===== config.mk =====
export PLATFORM = ihp-sg13g2
export DESIGN_NAME = ripple_count_sampler_flat
export DESIGN_NICKNAME = d
export VERILOG_FILES = /design/src/rtl/ripple_count_sampler_if.sv /design/src/rtl/ripple_count_sampler.sv /design/src/flat_wrapper.sv
export SDC_FILE = /design/constraint.sdc
export NUM_CORES = 1
export LEC_CHECK = 0
export ABC_AREA = 0
export BUFFER_PORTS_ARGS = -buffer_cell sg13g2_buf_2
export CAP_MARGIN = 20
export CORE_MARGIN = 18
export CORE_UTILIZATION = 55
export DETAILED_ROUTE_END_ITERATION = 7
export MAX_ROUTING_LAYER = Metal4
export PLACE_DENSITY = 0.81
export SLEW_MARGIN = 20
export SYNTH_ARGS = -nofsm -noshare
export SYNTH_HDL_FRONTEND = slang
export SYNTH_SLANG_ARGS = --single-unit

===== constraint.sdc =====
create_clock -name clk -period 1.5 [get_ports clk]
set_input_delay 0.15 -clock clk [delete_from_list [all_inputs] [get_ports clk]]
set_output_delay 0.15 -clock clk [all_outputs]
set_load 0.05 [all_outputs]

===== src/rtl/ripple_count_sampler_if.sv =====
// Snapshot output channel of ripple_count_sampler: valid/ready handshake plus
// the snapshot value and its tag flags.
interface ripple_count_sampler_if #(
  parameter int WIDTH = 8
);
  // Handshake: a snapshot transfers on any rising edge where sample_valid and
  // sample_ready are both high. While valid is high and ready is low, the
  // producer holds data and flags constant. Ready may be raised before valid.
  logic             sample_valid;
  logic             sample_ready;
  logic [WIDTH-1:0] sample_data;
  logic             wrap_flag;
  logic             thresh_hit;
  logic             stab_err;

  modport master (
    output sample_valid,
    output sample_data,
    output wrap_flag,
    output thresh_hit,
    output stab_err,
    input  sample_ready
  );

  modport slave (
    input  sample_valid,
    input  sample_data,
    input  wrap_flag,
    input  thresh_hit,
    input  stab_err,
    output sample_ready
  );
endinterface


===== src/rtl/ripple_count_sampler.sv =====
// Reads an asynchronous ripple counter through a two-deep sample pipe, waits for
// two matching samples (or gives up after MAX_RETRY tries) and offers a tagged snapshot.
module ripple_count_sampler #(
  parameter int WIDTH     = 8,
  parameter int MAX_RETRY = 4
) (
  input  logic                   clk,
  input  logic                   reset,
  input  logic [WIDTH-1:0]       count_in,
  input  logic                   sample_req,
  input  logic [WIDTH-1:0]       threshold,
  ripple_count_sampler_if.master bus,
  output logic [1:0]             dbg_state
);

  typedef enum logic [1:0] {
    IDLE    = 2'd0,
    SAMPLE  = 2'd1,
    PRESENT = 2'd2
  } state_t;

  localparam logic [3:0] RETRY_LAST = 4'(MAX_RETRY - 1);

  state_t           state_q, state_d;
  logic [WIDTH-1:0] samp_a, samp_b;
  logic [3:0]       retry_q, retry_d;
  logic             valid_q, valid_d;
  logic [WIDTH-1:0] data_q, data_d;
  logic [WIDTH-1:0] last_acc_q, last_acc_d;
  logic             wrap_q, wrap_d;
  logic             hit_q, hit_d;
  logic             err_q, err_d;
  logic             stable;

  // Free-running pipe: two successive samples that agree mean the ripple has settled.
  always_ff @(posedge clk or negedge reset) begin
    if (!reset) begin
      samp_a <= '0;
      samp_b <= '0;
    end else begin
      samp_a <= count_in;
      samp_b <= samp_a;
    end
  end

  assign stable = (samp_a == samp_b);

  always_comb begin
    state_d    = state_q;
    retry_d    = retry_q;
    valid_d    = valid_q;
    data_d     = data_q;
    last_acc_d = last_acc_q;
    wrap_d     = wrap_q;
    hit_d      = hit_q;
    err_d      = err_q;
    case (state_q)
      IDLE: begin
        valid_d = 1'b0;
        if (sample_req) begin
          state_d = SAMPLE;
          retry_d = '0;
        end
      end
      SAMPLE: begin
        if (stable || (retry_q == RETRY_LAST)) begin
          data_d  = samp_a;
          err_d   = !stable;
          wrap_d  = (samp_a < last_acc_q);
          hit_d   = (samp_a >= threshold);
          state_d = PRESENT;
        end else begin
          retry_d = retry_q + 4'd1;
        end
      end
      PRESENT: begin
        // Valid rises one cycle after the load, so a snapshot is never offered
        // in the same cycle it is captured.
        if (!valid_q) begin
          valid_d = 1'b1;
        end else if (bus.sample_ready) begin
          valid_d    = 1'b0;
          last_acc_d = data_q;
          state_d    = IDLE;
        end
      end
      default: state_d = IDLE;
    endcase
  end

  always_ff @(posedge clk or negedge reset) begin
    if (!reset) begin
      state_q    <= IDLE;
      retry_q    <= '0;
      valid_q    <= 1'b0;
      data_q     <= '0;
      last_acc_q <= '0;
      wrap_q     <= 1'b0;
      hit_q      <= 1'b0;
      err_q      <= 1'b0;
    end else begin
      state_q    <= state_d;
      retry_q    <= retry_d;
      valid_q    <= valid_d;
      data_q     <= data_d;
      last_acc_q <= last_acc_d;
      wrap_q     <= wrap_d;
      hit_q      <= hit_d;
      err_q      <= err_d;
    end
  end

  assign bus.sample_valid = valid_q;
  assign bus.sample_data  = data_q;
  assign bus.wrap_flag    = wrap_q;
  assign bus.thresh_hit   = hit_q;
  assign bus.stab_err     = err_q;
  assign dbg_state        = state_q;

endmodule


===== src/flat_wrapper.sv =====
// flat-port wrapper written by rule: the top's interface ports become plain ports
module ripple_count_sampler_flat 
#(
  parameter int WIDTH     = 8,
  parameter int MAX_RETRY = 4
)
  (clk, reset, count_in, sample_req, threshold, dbg_state, bus_sample_valid, bus_sample_data, bus_wrap_flag, bus_thresh_hit, bus_stab_err, bus_sample_ready);
  ripple_count_sampler_if #(.WIDTH(WIDTH)) bus_i ();
  input  logic clk;
  input  logic reset;
  input  logic [WIDTH-1:0] count_in;
  input  logic sample_req;
  input  logic [WIDTH-1:0] threshold;
  output logic [1:0] dbg_state;
  output wire logic [$bits(bus_i.sample_valid)-1:0] bus_sample_valid;
  output wire logic [$bits(bus_i.sample_data)-1:0] bus_sample_data;
  output wire logic [$bits(bus_i.wrap_flag)-1:0] bus_wrap_flag;
  output wire logic [$bits(bus_i.thresh_hit)-1:0] bus_thresh_hit;
  output wire logic [$bits(bus_i.stab_err)-1:0] bus_stab_err;
  input wire logic [$bits(bus_i.sample_ready)-1:0] bus_sample_ready;
  assign bus_sample_valid = bus_i.sample_valid;
  assign bus_sample_data = bus_i.sample_data;
  assign bus_wrap_flag = bus_i.wrap_flag;
  assign bus_thresh_hit = bus_i.thresh_hit;
  assign bus_stab_err = bus_i.stab_err;
  assign bus_i.sample_ready = bus_sample_ready;
  ripple_count_sampler #(.WIDTH(WIDTH), .MAX_RETRY(MAX_RETRY)) u_core (.clk(clk), .reset(reset), .count_in(count_in), .sample_req(sample_req), .threshold(threshold), .bus(bus_i), .dbg_state(dbg_state));
endmodule

===== ihp-sg13g2_excerpts/config.mk =====
# Some lines of ihp-sg13g2/config.mk
# The design's config.mk overrides what is set with ?=.
export DONT_USE_CELLS += \
sg13g2_lgcp_1 \
sg13g2_sighold \
sg13g2_slgcp_1 \
sg13g2_dfrbp_2
export IO_PLACER_V ?= Metal2
export IO_PLACER_H ?= Metal3
export CORE_MARGIN ?= 17.5
export PLACE_DENSITY ?= 0.65
export MIN_ROUTING_LAYER    ?= Metal2
export MAX_ROUTING_LAYER    ?= Metal5

===== ihp-sg13g2_excerpts/tech.lef =====
# Some lines of ihp-sg13g2/lef/sg13g2_tech.lef
LAYER Metal2
  TYPE ROUTING ;
  DIRECTION VERTICAL ;
  PITCH 0.48 ;
  WIDTH 0.20 ;
END Metal2
LAYER Metal3
  TYPE ROUTING ;
  DIRECTION HORIZONTAL ;
  PITCH 0.42 ;
  WIDTH 0.20 ;
END Metal3
LAYER Metal4
  TYPE ROUTING ;
  DIRECTION VERTICAL ;
  PITCH 0.48 ;
  WIDTH 0.20 ;
END Metal4
LAYER Metal5
  TYPE ROUTING ;
  DIRECTION HORIZONTAL ;
  PITCH 0.42 ;
  WIDTH 0.20 ;
END Metal5
# Some lines of ihp-sg13g2/lef/sg13g2_stdcell.lef
SITE CoreSite
  CLASS CORE ;
  SIZE 0.48 BY 3.78 ;
END CoreSite

===== ihp-sg13g2_excerpts/setRC.tcl =====
# Some lines of ihp-sg13g2/setRC.tcl
# kohm/um and pF/um, for estimates until the routed wires are extracted.
set_layer_rc -layer Metal2 -resistance 2.53519E-03 -capacitance 1.69121E-04
set_layer_rc -layer Metal3 -resistance 1.54329E-03 -capacitance 1.82832E-04
set_layer_rc -layer Metal4 -resistance 6.31424E-04 -capacitance 1.66454E-04
set_layer_rc -layer Metal5 -resistance 6.84051E-04 -capacitance 8.57431E-05
set_wire_rc -signal -resistance 2.07259E-03 -capacitance 1.73072E-04
set_wire_rc -clock -resistance 2.48603E-03 -capacitance 1.44812E-04

===== ihp-sg13g2_excerpts/cells.lib =====
/* Excerpt of the cell library that the flow read, with its values unchanged. It holds, for a
   selection of cell families, the type with the most total area after synthesis of run 1. Some
   cells of the worst setup path after synthesis of run 1 are included. Delay tables are given for
   some arcs of that path, cut to the rows and columns near its slews and loads. Of an arc's
   conditions, only those that set its delay on the path are kept. The other tables are samples, cut
   to their first index points. Everything else is left out. */
/* ihp-sg13g2/lib/sg13g2_stdcell_typ_1p20V_25C.lib */
library (sg13g2_stdcell_typ_1p20V_25C) {
  delay_model : table_lookup;
  capacitive_load_unit (1,pf);
  leakage_power_unit : "1pW";
  time_unit : "1ns";
  voltage_unit : "1V";
  nom_temperature : 25;
  nom_voltage : 1.2;
  operating_conditions (sg13g2_stdcell_typ_1p20V_25C) {
    process : 1;
    temperature : 25;
    voltage : 1.2;
  }
  lu_table_template (TIMING_DELAY_7x7ds1) {
    variable_1 : input_net_transition;
    variable_2 : total_output_net_capacitance;
  }
  power_lut_template (passive_POWER_7x1ds1) {
    variable_1 : input_transition_time;
  }
  cell (sg13g2_a22oi_1) {
    area : 10.8486;
    pin (Y) {
      direction : "output";
      function : "!((A1*A2)+(B1*B2))";
      timing () {
        related_pin : "A2";
        timing_sense : negative_unate;
        timing_type : combinational;
        when : "(A1 * B1)";
        cell_fall (TIMING_DELAY_7x7ds1) {
          index_1 ("0.0966, 0.174");
          index_2 ("0.001, 0.0234, 0.039");
          values ( \
            "0.0785711, 0.180684, 0.24529", \
            "0.0991092, 0.213344, 0.280313" \
          );
        }
      }
    }
    pin (A1) {
      direction : "input";
      capacitance : 0.00310361;
    }
    pin (A2) {
      direction : "input";
      capacitance : 0.00309569;
    }
    pin (B1) {
      direction : "input";
      capacitance : 0.00303787;
    }
    pin (B2) {
      direction : "input";
      capacitance : 0.00301539;
    }
  }
  cell (sg13g2_buf_4) {
    area : 14.5152;
    pin (X) {
      direction : "output";
      function : "A";
      timing () {
        related_pin : "A";
        timing_sense : positive_unate;
        timing_type : combinational;
        cell_fall (TIMING_DELAY_7x7ds1) {
          index_1 ("0.0186, 0.0966");
          index_2 ("0.001, 0.0936");
          values ( \
            "0.0624446, 0.126646", \
            "0.0998451, 0.165055" \
          );
        }
      }
    }
    pin (A) {
      direction : "input";
      capacitance : 0.00370215;
    }
  }
  cell (sg13g2_dfrbpq_1) {
    area : 48.9888;
    cell_leakage_power : 510.516;
    pin (Q) {
      direction : "output";
      function : "IQ";
      timing () {
        related_pin : "CLK";
        timing_sense : non_unate;
        timing_type : rising_edge;
        cell_fall (TIMING_DELAY_7x7ds1) {
          index_1 ("0.0186, 0.0966");
          index_2 ("0.001, 0.0234");
          values ( \
            "0.154285, 0.209118", \
            "0.191894, 0.246853" \
          );
        }
      }
    }
    pin (CLK) {
      direction : "input";
      capacitance : 0.00276968;
      internal_power () {
        rise_power (passive_POWER_7x1ds1) {
          index_1 ("0.0186, 0.0966");
          values ( \
            "0.0110468, 0.0106605" \
          );
        }
      }
    }
    pin (D) {
      direction : "input";
      capacitance : 0.00141962;
    }
    pin (RESET_B) {
      direction : "input";
      capacitance : 0.00508666;
    }
    ff (IQ,IQN) {
      clear : "RESET_B'";
      clocked_on : "CLK";
      next_state : "D";
    }
  }
  cell (sg13g2_mux2_1) {
    area : 18.144;
    cell_leakage_power : 246.339;
    pin (X) {
      direction : "output";
      function : "(!S*A0)+(S*A1)";
    }
    pin (A0) {
      direction : "input";
      capacitance : 0.00278055;
    }
    pin (A1) {
      direction : "input";
      capacitance : 0.00288461;
    }
    pin (S) {
      direction : "input";
      capacitance : 0.00505031;
    }
  }
  cell (sg13g2_nand2_1) {
    area : 7.2576;
    cell_leakage_power : 81.2456;
    pin (Y) {
      direction : "output";
      function : "!(A*B)";
      timing () {
        related_pin : "B";
        timing_sense : negative_unate;
        timing_type : combinational;
        cell_rise (TIMING_DELAY_7x7ds1) {
          index_1 ("0.0186, 0.0966");
          index_2 ("0.001, 0.0234");
          values ( \
            "0.0264791, 0.090237", \
            "0.0522366, 0.133473" \
          );
        }
      }
    }
    pin (A) {
      direction : "input";
      capacitance : 0.00288593;
    }
    pin (B) {
      direction : "input";
      capacitance : 0.00297812;
    }
  }
  cell (sg13g2_nor4_2) {
    area : 21.7728;
    pin (Y) {
      direction : "output";
      function : "!(A+B+C+D)";
      timing () {
        related_pin : "A";
        timing_sense : negative_unate;
        timing_type : combinational;
        cell_rise (TIMING_DELAY_7x7ds1) {
          index_1 ("0.0186, 0.0966");
          index_2 ("0.001, 0.0468, 0.078");
          values ( \
            "0.111204, 0.386114, 0.570494", \
            "0.13666, 0.41212, 0.597162" \
          );
        }
      }
    }
    pin (A) {
      direction : "input";
      capacitance : 0.00575888;
    }
    pin (B) {
      direction : "input";
      capacitance : 0.00571716;
    }
    pin (C) {
      direction : "input";
      capacitance : 0.00567206;
    }
    pin (D) {
      direction : "input";
      capacitance : 0.00553397;
    }
  }
  cell (sg13g2_o21ai_1) {
    area : 9.072;
    cell_leakage_power : 126.64;
    pin (Y) {
      direction : "output";
      function : "!((A1+A2)*B1)";
      timing () {
        related_pin : "B1";
        timing_sense : negative_unate;
        timing_type : combinational;
        when : "(!A1 * A2)";
        cell_fall (TIMING_DELAY_7x7ds1) {
          index_1 ("0.0186, 0.0966, 0.174");
          index_2 ("0.001, 0.0234, 0.039");
          values ( \
            "0.0305325, 0.125421, 0.189685", \
            "0.0513187, 0.164905, 0.230136", \
            "0.0623565, 0.198658, 0.268314" \
          );
        }
      }
    }
    pin (A1) {
      direction : "input";
      capacitance : 0.00337155;
    }
    pin (A2) {
      direction : "input";
      capacitance : 0.0033406;
    }
    pin (B1) {
      direction : "input";
      capacitance : 0.00320963;
    }
  }
  cell (sg13g2_xor2_1) {
    area : 14.5152;
    cell_leakage_power : 184.817;
    pin (X) {
      direction : "output";
      function : "(A^B)";
      timing () {
        related_pin : "A";
        timing_sense : positive_unate;
        timing_type : combinational;
        when : "!B";
        cell_fall (TIMING_DELAY_7x7ds1) {
          index_1 ("0.0186, 0.0966");
          index_2 ("0.001, 0.0234");
          values ( \
            "0.0876569, 0.14919", \
            "0.116582, 0.179129" \
          );
        }
      }
    }
    pin (A) {
      direction : "input";
      capacitance : 0.00574527;
    }
    pin (B) {
      direction : "input";
      capacitance : 0.00513561;
    }
  }
}

======== The excerpt's cells in the synthesized netlist of run 1 ========
instances and area
  cell                           number  area (sq um)
  dfrbpq_1                       42      2057.5
  o21ai_1                        16      145.2
  xor2_1                         10      145.2
  mux2_1                         6       108.9
  nand2_1                        15      108.9
  a22oi_1                        5       54.2
  nor4_2                         2       43.5
  buf_4                          1       14.5
  types not in the excerpt (15)  61      606.0
  total                          158     3283.9

======== Slew, load and delay along the worst setup path after synthesis of run 1 ========
Ideal clock, no wire load.
start of the path
  path kind ............................... flip-flop to flip-flop
  clock arrival at the launching flip-flop .. 0.0000 ns
arc by arc
  cell      timing arc  edge in and out  input transition (ns)  load (pF)  cell delay (ns)
  dfrbpq_1  CLK to Q    rise to fall     0.0000                 0.0188     0.1890
  xor2_1    A to X      fall to fall     0.0657                 0.0058     0.1185
  nor4_2    A to Y      fall to rise     0.0607                 0.0088     0.1717
  a22oi_1   A2 to Y     rise to fall     0.1379                 0.0051     0.1092
  nand2b_1  A_N to Y    fall to fall     0.0749                 0.0036     0.0969
  buf_4     A to X      fall to fall     0.0433                 0.0432     0.1037
  buf_16    A to X      fall to fall     0.0476                 0.0305     0.0822
  nand2_1   B to Y      fall to rise     0.0227                 0.0033     0.0345
  o21ai_1   B1 to Y     rise to fall     0.0514                 0.0014     0.0412
at the end point
  data arrival time ....................... 0.9469 ns
  required time ........................... 1.3752 ns
  setup slack ............................. 0.4283 ns

==> results of run 1 <==
-- flip-flops by register name, indices dropped and copies added (netlist names) --
| register | count |
|---|---|
| u_core.bus.sample_valid | 1 |
| u_core.bus.thresh_hit | 1 |
| u_core.bus.wrap_flag | 1 |
| u_core.retry_q | 4 |
| u_core.last_acc_q | 8 |
| u_core.bus.sample_data | 8 |
| u_core.dbg_state | 2 |
| u_core.bus.stab_err | 1 |
| u_core.samp_a | 8 |
| u_core.samp_b | 8 |
-- cell type report --
type,instances,area [um2]
fillers,278,1920
flip-flops and latches,42,2060
inverters,13,70.8
multi-input cells,100,1090
clock inverters,6,32.7
clock buffers,9,131
repair buffers,51,504
-- metal layers --
layer   global-route usage, %  vias up  share of wire (%)
Metal1                      -      699                  -
Metal4                      0        0                2.2
Metal2                   16.1      615                 55
Metal5                      -        -                  0
Metal3                   9.89       25                 43
-- cell families after synthesis --
kind of cell,Yosys count,share of synthesized area (%)
xor+xnor,10,4.42
mux,9,5.14
flops,42,62.7
buf+inv,16,4.20
simple gates,51,13.8
compound gates,30,9.83
-- cell usage after synthesis --
| cell | number | area share (%) |
|---|---|---|
| dfrbpq_1 | 42 | 63 |
| o21ai_1 | 16 | 4.4 |
| nand2_1 | 15 | 3.3 |
| inv_1 | 13 | 2.2 |
| nand2b_1 | 11 | 3.0 |
| xor2_1 | 10 | 4.4 |
| a221oi_1 | 7 | 3.1 |
| nor2_1 | 7 | 1.5 |
| mux2_1 | 6 | 3.3 |
| nor2b_1 | 6 | 1.7 |
| a22oi_1 | 5 | 1.7 |
| and2_1 | 3 | 0.83 |
| mux2_2 | 3 | 1.8 |
| nand3_1 | 3 | 0.83 |
| nor4_2 | 2 | 1.3 |
| or2_1 | 2 | 0.55 |
| a21o_1 | 1 | 0.39 |
| a21oi_1 | 1 | 0.28 |
| buf_1 | 1 | 0.22 |
| buf_16 | 1 | 1.4 |
| buf_4 | 1 | 0.44 |
| nand3b_1 | 1 | 0.39 |
| nor3_1 | 1 | 0.28 |
-- critical path: stages, from the launching register on --
cell	delay, ps
dfrbpq_1	240
xor2_1	130
nor4_2	190
a22oi_1	140
nand2b_1	140
buf_1	190
mux2_2	190
-- where the power goes --
part	switching [uW]	internal, uW	total [uW]
logic	539	318	857
clock network	244	232	477
registers	136	1900	2030
total	919	2450	3370
-- through the flow --
| step | hold slack [ps] | instance area, um2 | instances | setup WS [ps] |
|---|---|---|---|---|
| 3_5_place_dp | 241 | 3590 | 198 | 222 |
| 2_1_floorplan | 182 | 3280 | 158 | 428 |
| 3_3_place_gp | 238 | 3590 | 198 | 294 |
| 6_report | 158 | 3880 | 221 | 173 |
| 4_1_cts | 4.68 | 3750 | 213 | 201 |
| 5_1_grt | 161 | 3880 | 221 | 110 |
-- what timing repair did --
| action | CTS | global route |
|---|---|---|
| hold endpoints to repair | 0 | 8 |
| hold buffers | 0 | 8 |
| endpoints found under the setup margin | 0 | 0 |
-- worst max path at each step --
stage	start	to	slack (ps)
floorplan	u_core.samp_a[2]$_DFF_PN0_	u_core.bus.wrap_flag$_DFFE_PN0P_	430
global route	u_core.samp_a[5]$_DFF_PN0_	u_core.bus.sample_data[5]$_DFFE_PN0P_	110
global placement	u_core.samp_a[2]$_DFF_PN0_	u_core.bus.sample_data[6]$_DFFE_PN0P_	290
CTS	u_core.samp_a[5]$_DFF_PN0_	u_core.bus.sample_data[5]$_DFFE_PN0P_	200
detailed placement	u_core.samp_a[6]$_DFF_PN0_	u_core.bus.sample_data[5]$_DFFE_PN0P_	220
finish	u_core.samp_a[5]$_DFF_PN0_	u_core.bus.sample_data[5]$_DFFE_PN0P_	170
-- cells in the final DEF, fill, tap and decap left out, types with 8 or more instances in the layout --
cell type,synthesis,routed
buf_4,1,9
nand2_1,15,15
xor2_1,10,10
dfrbpq_1,42,42
dlygate4sd3_1,0,8
o21ai_1,16,16
inv_1,13,19
buf_1,1,9
nand2b_1,11,11
buf_2,0,34
==> flow_summary.yaml, run 1 <==
routing:
  wl_metal3_mm: 2.36
  postRouteAntennaNets: 0
  route.metal4.wl_um: 119
  routedLengthmetal2_mm: 3.00
  post_drt_wl_per_cell_um: 24.8
  viasPerCell: 6.06
  first_pass_iters: 4
  num_vias: 1339
  drt_iter0_drc: 79
  drc_errors: 0
  routed_wl_mm: 5.48
global_route:
  grt_pass1_wl_mm: 8.74
  antenna_found_initial: 0
  grt_pass1_vias: 1431
  overflow: 0
  grt_max_degree: 9
  grt_use_total_pct: 8.77
critical_path:
  start_kind: "register"
  reg2reg_depth: 6
  r2r_start: "u_core.samp_a[5]$_DFF_PN0_"
  cp.required_ps: 1600
  arrival_ps: 1430
  critPathKind: "reg2reg"
  end_kind: "register"
  cp_max_fo: 8
  r2r-end: "u_core.bus.sample_data[5]$_DFFE_PN0P_"
  reg2reg_slack_ps: 170
floorplanning:
  dieArea_mm2: 0.0128
  core_area_mm2: 0.00581
  taps: 0
  ios: 34
  initial_core_util_pct: 56.6
  die_h_um: 113
  die_w_um: 113
  fp-row-count: 20
worst_hold_path:
  hp-class: "in2async"
power_and_ir_drop:
  total_power_uw: 3370
  power_density_mw_per_mm2: 867
  peakVddDrop_uv: 7840
  leakage_uw: 0.145
timing:
  hold_viol: 0
  finalSetupViolations: 0
  setup_tns_ps: 0
  drv_slew: 0
  timing.slew.headroom_pct: 87.4
  grt_setup_unrepaired: "no"
  max_freq_ghz: 0.753
  fin_crit_sh_pct: 88.5
  min_period_ps: 1330
  fin_worst_skew_ps: 4.15
  drv_fanout: 0
  tightest_slew_ps: 315
synth:
  syn-mean-instance-area_um2: 20.8
  ys_seq_area_share_pct: 62.7
  yosys_register_bits: 42
  synth_warnings: 1
  ys_types: 23
  syn_inst: 158
  synth_nets: 178
  syn_area_mm2: 0.00328
final_layout:
  layout-drive-gt1-share_pct: 21.7
  nets: 237
  post-route-util_pct: 66.9
  syn2layout_area_growth_pct: 18.3
  diodes: 0
clocking:
  cts_buffers: 9
  clock_latency_ps: 220
  htree_num_levels: 3
  tritoncts: "built"
  numClockSinks: 42
  clk_pin_slew_ps: 40
  cts_setup_buffers: 0
  cts-resized-gates: 0
  clock_path_buffers: 2
  clockRootBuffer: "buf_4"
placement:
  gp_routability_congestion: 0.635
  io_buffers: 33
  hpwl_mm: 4.21
outcome:
  status: "completed"
job:
  cap_violations: 0
No activity file was read; power rests on OpenSTA's default activity.
==> inputs of run 2 (changes only) <==
CORE_UTILIZATION = 59   (was 55)
PLACE_DENSITY = 0.86   (was 0.81)
clock period = 1.55 ns   (was 1.5 ns; I/O delays follow)
==> run 2 against run 1 <==
  * Non-clock buffer count down 1
  * Via count fell by 4.3%
  * Total power decreased by 3.3%
  * Clock skew shrank 0.57 ps
  * Die area shrank 4.7%
  * Global-route usage increased by 0.11 points
  * First-iteration DRC count up 27%
  * Worst hold slack lost 140 ps
  * Critical path depth is 1 higher
  * Fmax up 1.8%
==> flow_summary.yaml, run 2 (synthesis results as in run 1) <==
outcome:
  status: "completed"
power_and_ir_drop:
  swShare_pct: 27.3
  peakVddDrop_uv: 7110
  pwr-share-comb_pct: 25.4
  p_clk_share_pct: 14.2
  power_switching_uw: 887
  leakage_uw: 0.115
  p_seq_share_pct: 60.4
  internal-power_uw: 2370
  power_density_mw_per_mm2: 843
final_layout:
  post-route-util_pct: 72.7
  layout.cells.most_common_list: "dfrbpq_1, buf_2, inv_1"
  diodes: 0
  layout-drive-gt1-share_pct: 21.8
  nets: 236
  design_area_mm2: 0.00386
  syn2layout_area_growth_pct: 17.5
  final_common_cell: "dfrbpq_1"
timing:
  grt_setup_unrepaired: "no"
  setup_tns_ps: 0
  min_period_ps: 1300
  max_freq_ghz: 0.767
  finalSetupViolations: 0
  fin_hold_ws_ps: 21.3
  tightest_slew_ps: 343
  fin_crit_sh_pct: 84.1
  fin_worst_skew_ps: 3.58
  drv_slew: 0
  hold_viol: 0
  drv_fanout: 0
  timing.slew.headroom_pct: 86.3
job:
  cap_violations: 0
floorplanning:
  core_area_mm2: 0.00531
  dieArea_mm2: 0.0122
  die_w_um: 111
  taps: 0
  ios: 34
  die_h_um: 111
  initial_core_util_pct: 61.9
  fp-row-count: 19
routing:
  routedLengthmetal2_mm: 3.19
  postRouteAntennaNets: 0
  drc_errors: 0
  post_drt_wl_per_cell_um: 24.5
  wl_metal3_mm: 2.06
  drt_iter0_drc: 100
  first_pass_iters: 4
  routed_wl_mm: 5.39
  num_vias: 1281
  route.metal4.wl_um: 130
  viasPerCell: 5.82
critical_path:
  arrival_ps: 1400
  end_kind: "register"
  slowest_stage: "dfrbpq_1"
  cpPeakStageDelay_ps: 240
  cp_cell_sequence: "xor2_1 -> nor4_2 -> a22oi_1 -> nand2b_1 -> buf_1 -> buf_1 -> o21ai_1"
  start_kind: "register"
  critPathKind: "reg2reg"
  cp_max_fo: 8
  cp.required_ps: 1640
  crit_path_frequent_cell: "buf_1"
clocking:
  clock_latency_ps: 220
  clockRootBuffer: "buf_4"
  cts_buffers: 9
  numClockSinks: 42
  htree_num_levels: 3
  clk_pin_slew_ps: 40
  cts_setup_buffers: 0
  clock_path_buffers: 2
  cts-resized-gates: 0
  hold_buffers: 0
  tritoncts: "built"
global_route:
  grt_pass1_wl_mm: 8.50
  grt_pass1_vias: 1287
  grt_use_total_pct: 8.89
  overflow: 0
  antenna_found_initial: 0
  grt_max_degree: 9
placement:
  hpwl_mm: 4.19
  io_buffers: 33
  postPlaceCellArea_mm2: 0.00360
  gp_routability_congestion: 0.597
worst_hold_path:
  hp-class: "in2reg"
==> run 2: cell types whose count changed in the layout (fill, tap and decap cells not counted) <==
cell,previous run,this run
buf_1,9,10
dlygate4sd3_1,8,6
==> run 2: cell type report <==
class                           count  area, um2
Clock buffer                        9        131
Multi-Input combinational cell    100       1090
Sequential cell                    42       2060
Clock inverter                      6       32.7
Fill cell                         237       1450
Inverter                           13       70.8
Timing Repair Buffer               50        479
==> run 2: through the flow <==
stage / setup slack [ps] / total power [uW] / instances
3_5_place_dp: 256 / 2800 / 199
3_3_place_gp: 316 / 2770 / 199
2_1_floorplan: 478 / 2570 / 158
4_1_cts: 250 / 3270 / 214
6_report: 246 / 3250 / 220
5_1_grt: 129 / 3400 / 220
==> run 2: path summary, 6_finish.rpt <==
path,from,endpoint,slack [ps],cells past startpoint
max in group asynchronous,reset,u_core.bus.stab_err$_DFFE_PN0P_,960,3
min in group asynchronous,reset,u_core.samp_a[4]$_DFF_PN0_,150,1
min reg2reg,u_core.samp_a[7]$_DFF_PN0_,u_core.samp_b[7]$_DFF_PN0_,250,0
max,u_core.samp_a[5]$_DFF_PN0_,u_core.bus.sample_data[2]$_DFFE_PN0P_,250,7
min,count_in[6],u_core.samp_a[6]$_DFF_PN0_,20,1
max reg2reg,u_core.samp_a[5]$_DFF_PN0_,u_core.bus.sample_data[2]$_DFFE_PN0P_,250,7
==> run 2: critical path, delay by kind of cell, from the launching register on <==
| family | cells | cell delay [ps] |
|---|---|---|
| compound gates | 2 | 210 |
| simple gates | 2 | 280 |
| flops | 1 | 240 |
| xor+xnor | 1 | 130 |
| buf+inv | 2 | 310 |
==> run 2: power by group through the flow <==
stage | Sequential (uW) | Clock (uW) | Combinational [uW]
after floorplan | 2200 | 0 | 366
after global placement | 1970 | 0 | 801
final | 1970 | 461 | 828
after detailed placement | 1990 | 0 | 817
after global routing | 1990 | 512 | 893
after CTS | 1970 | 473 | 825
==> run 2: metal layers <==
metal,vias to the layer above,share of wire [%],track usage (%)
Metal3,22,38,8.80
Metal5,-,0,-
Metal4,0,2.4,0
Metal1,692,-,-
Metal2,567,59,17.9
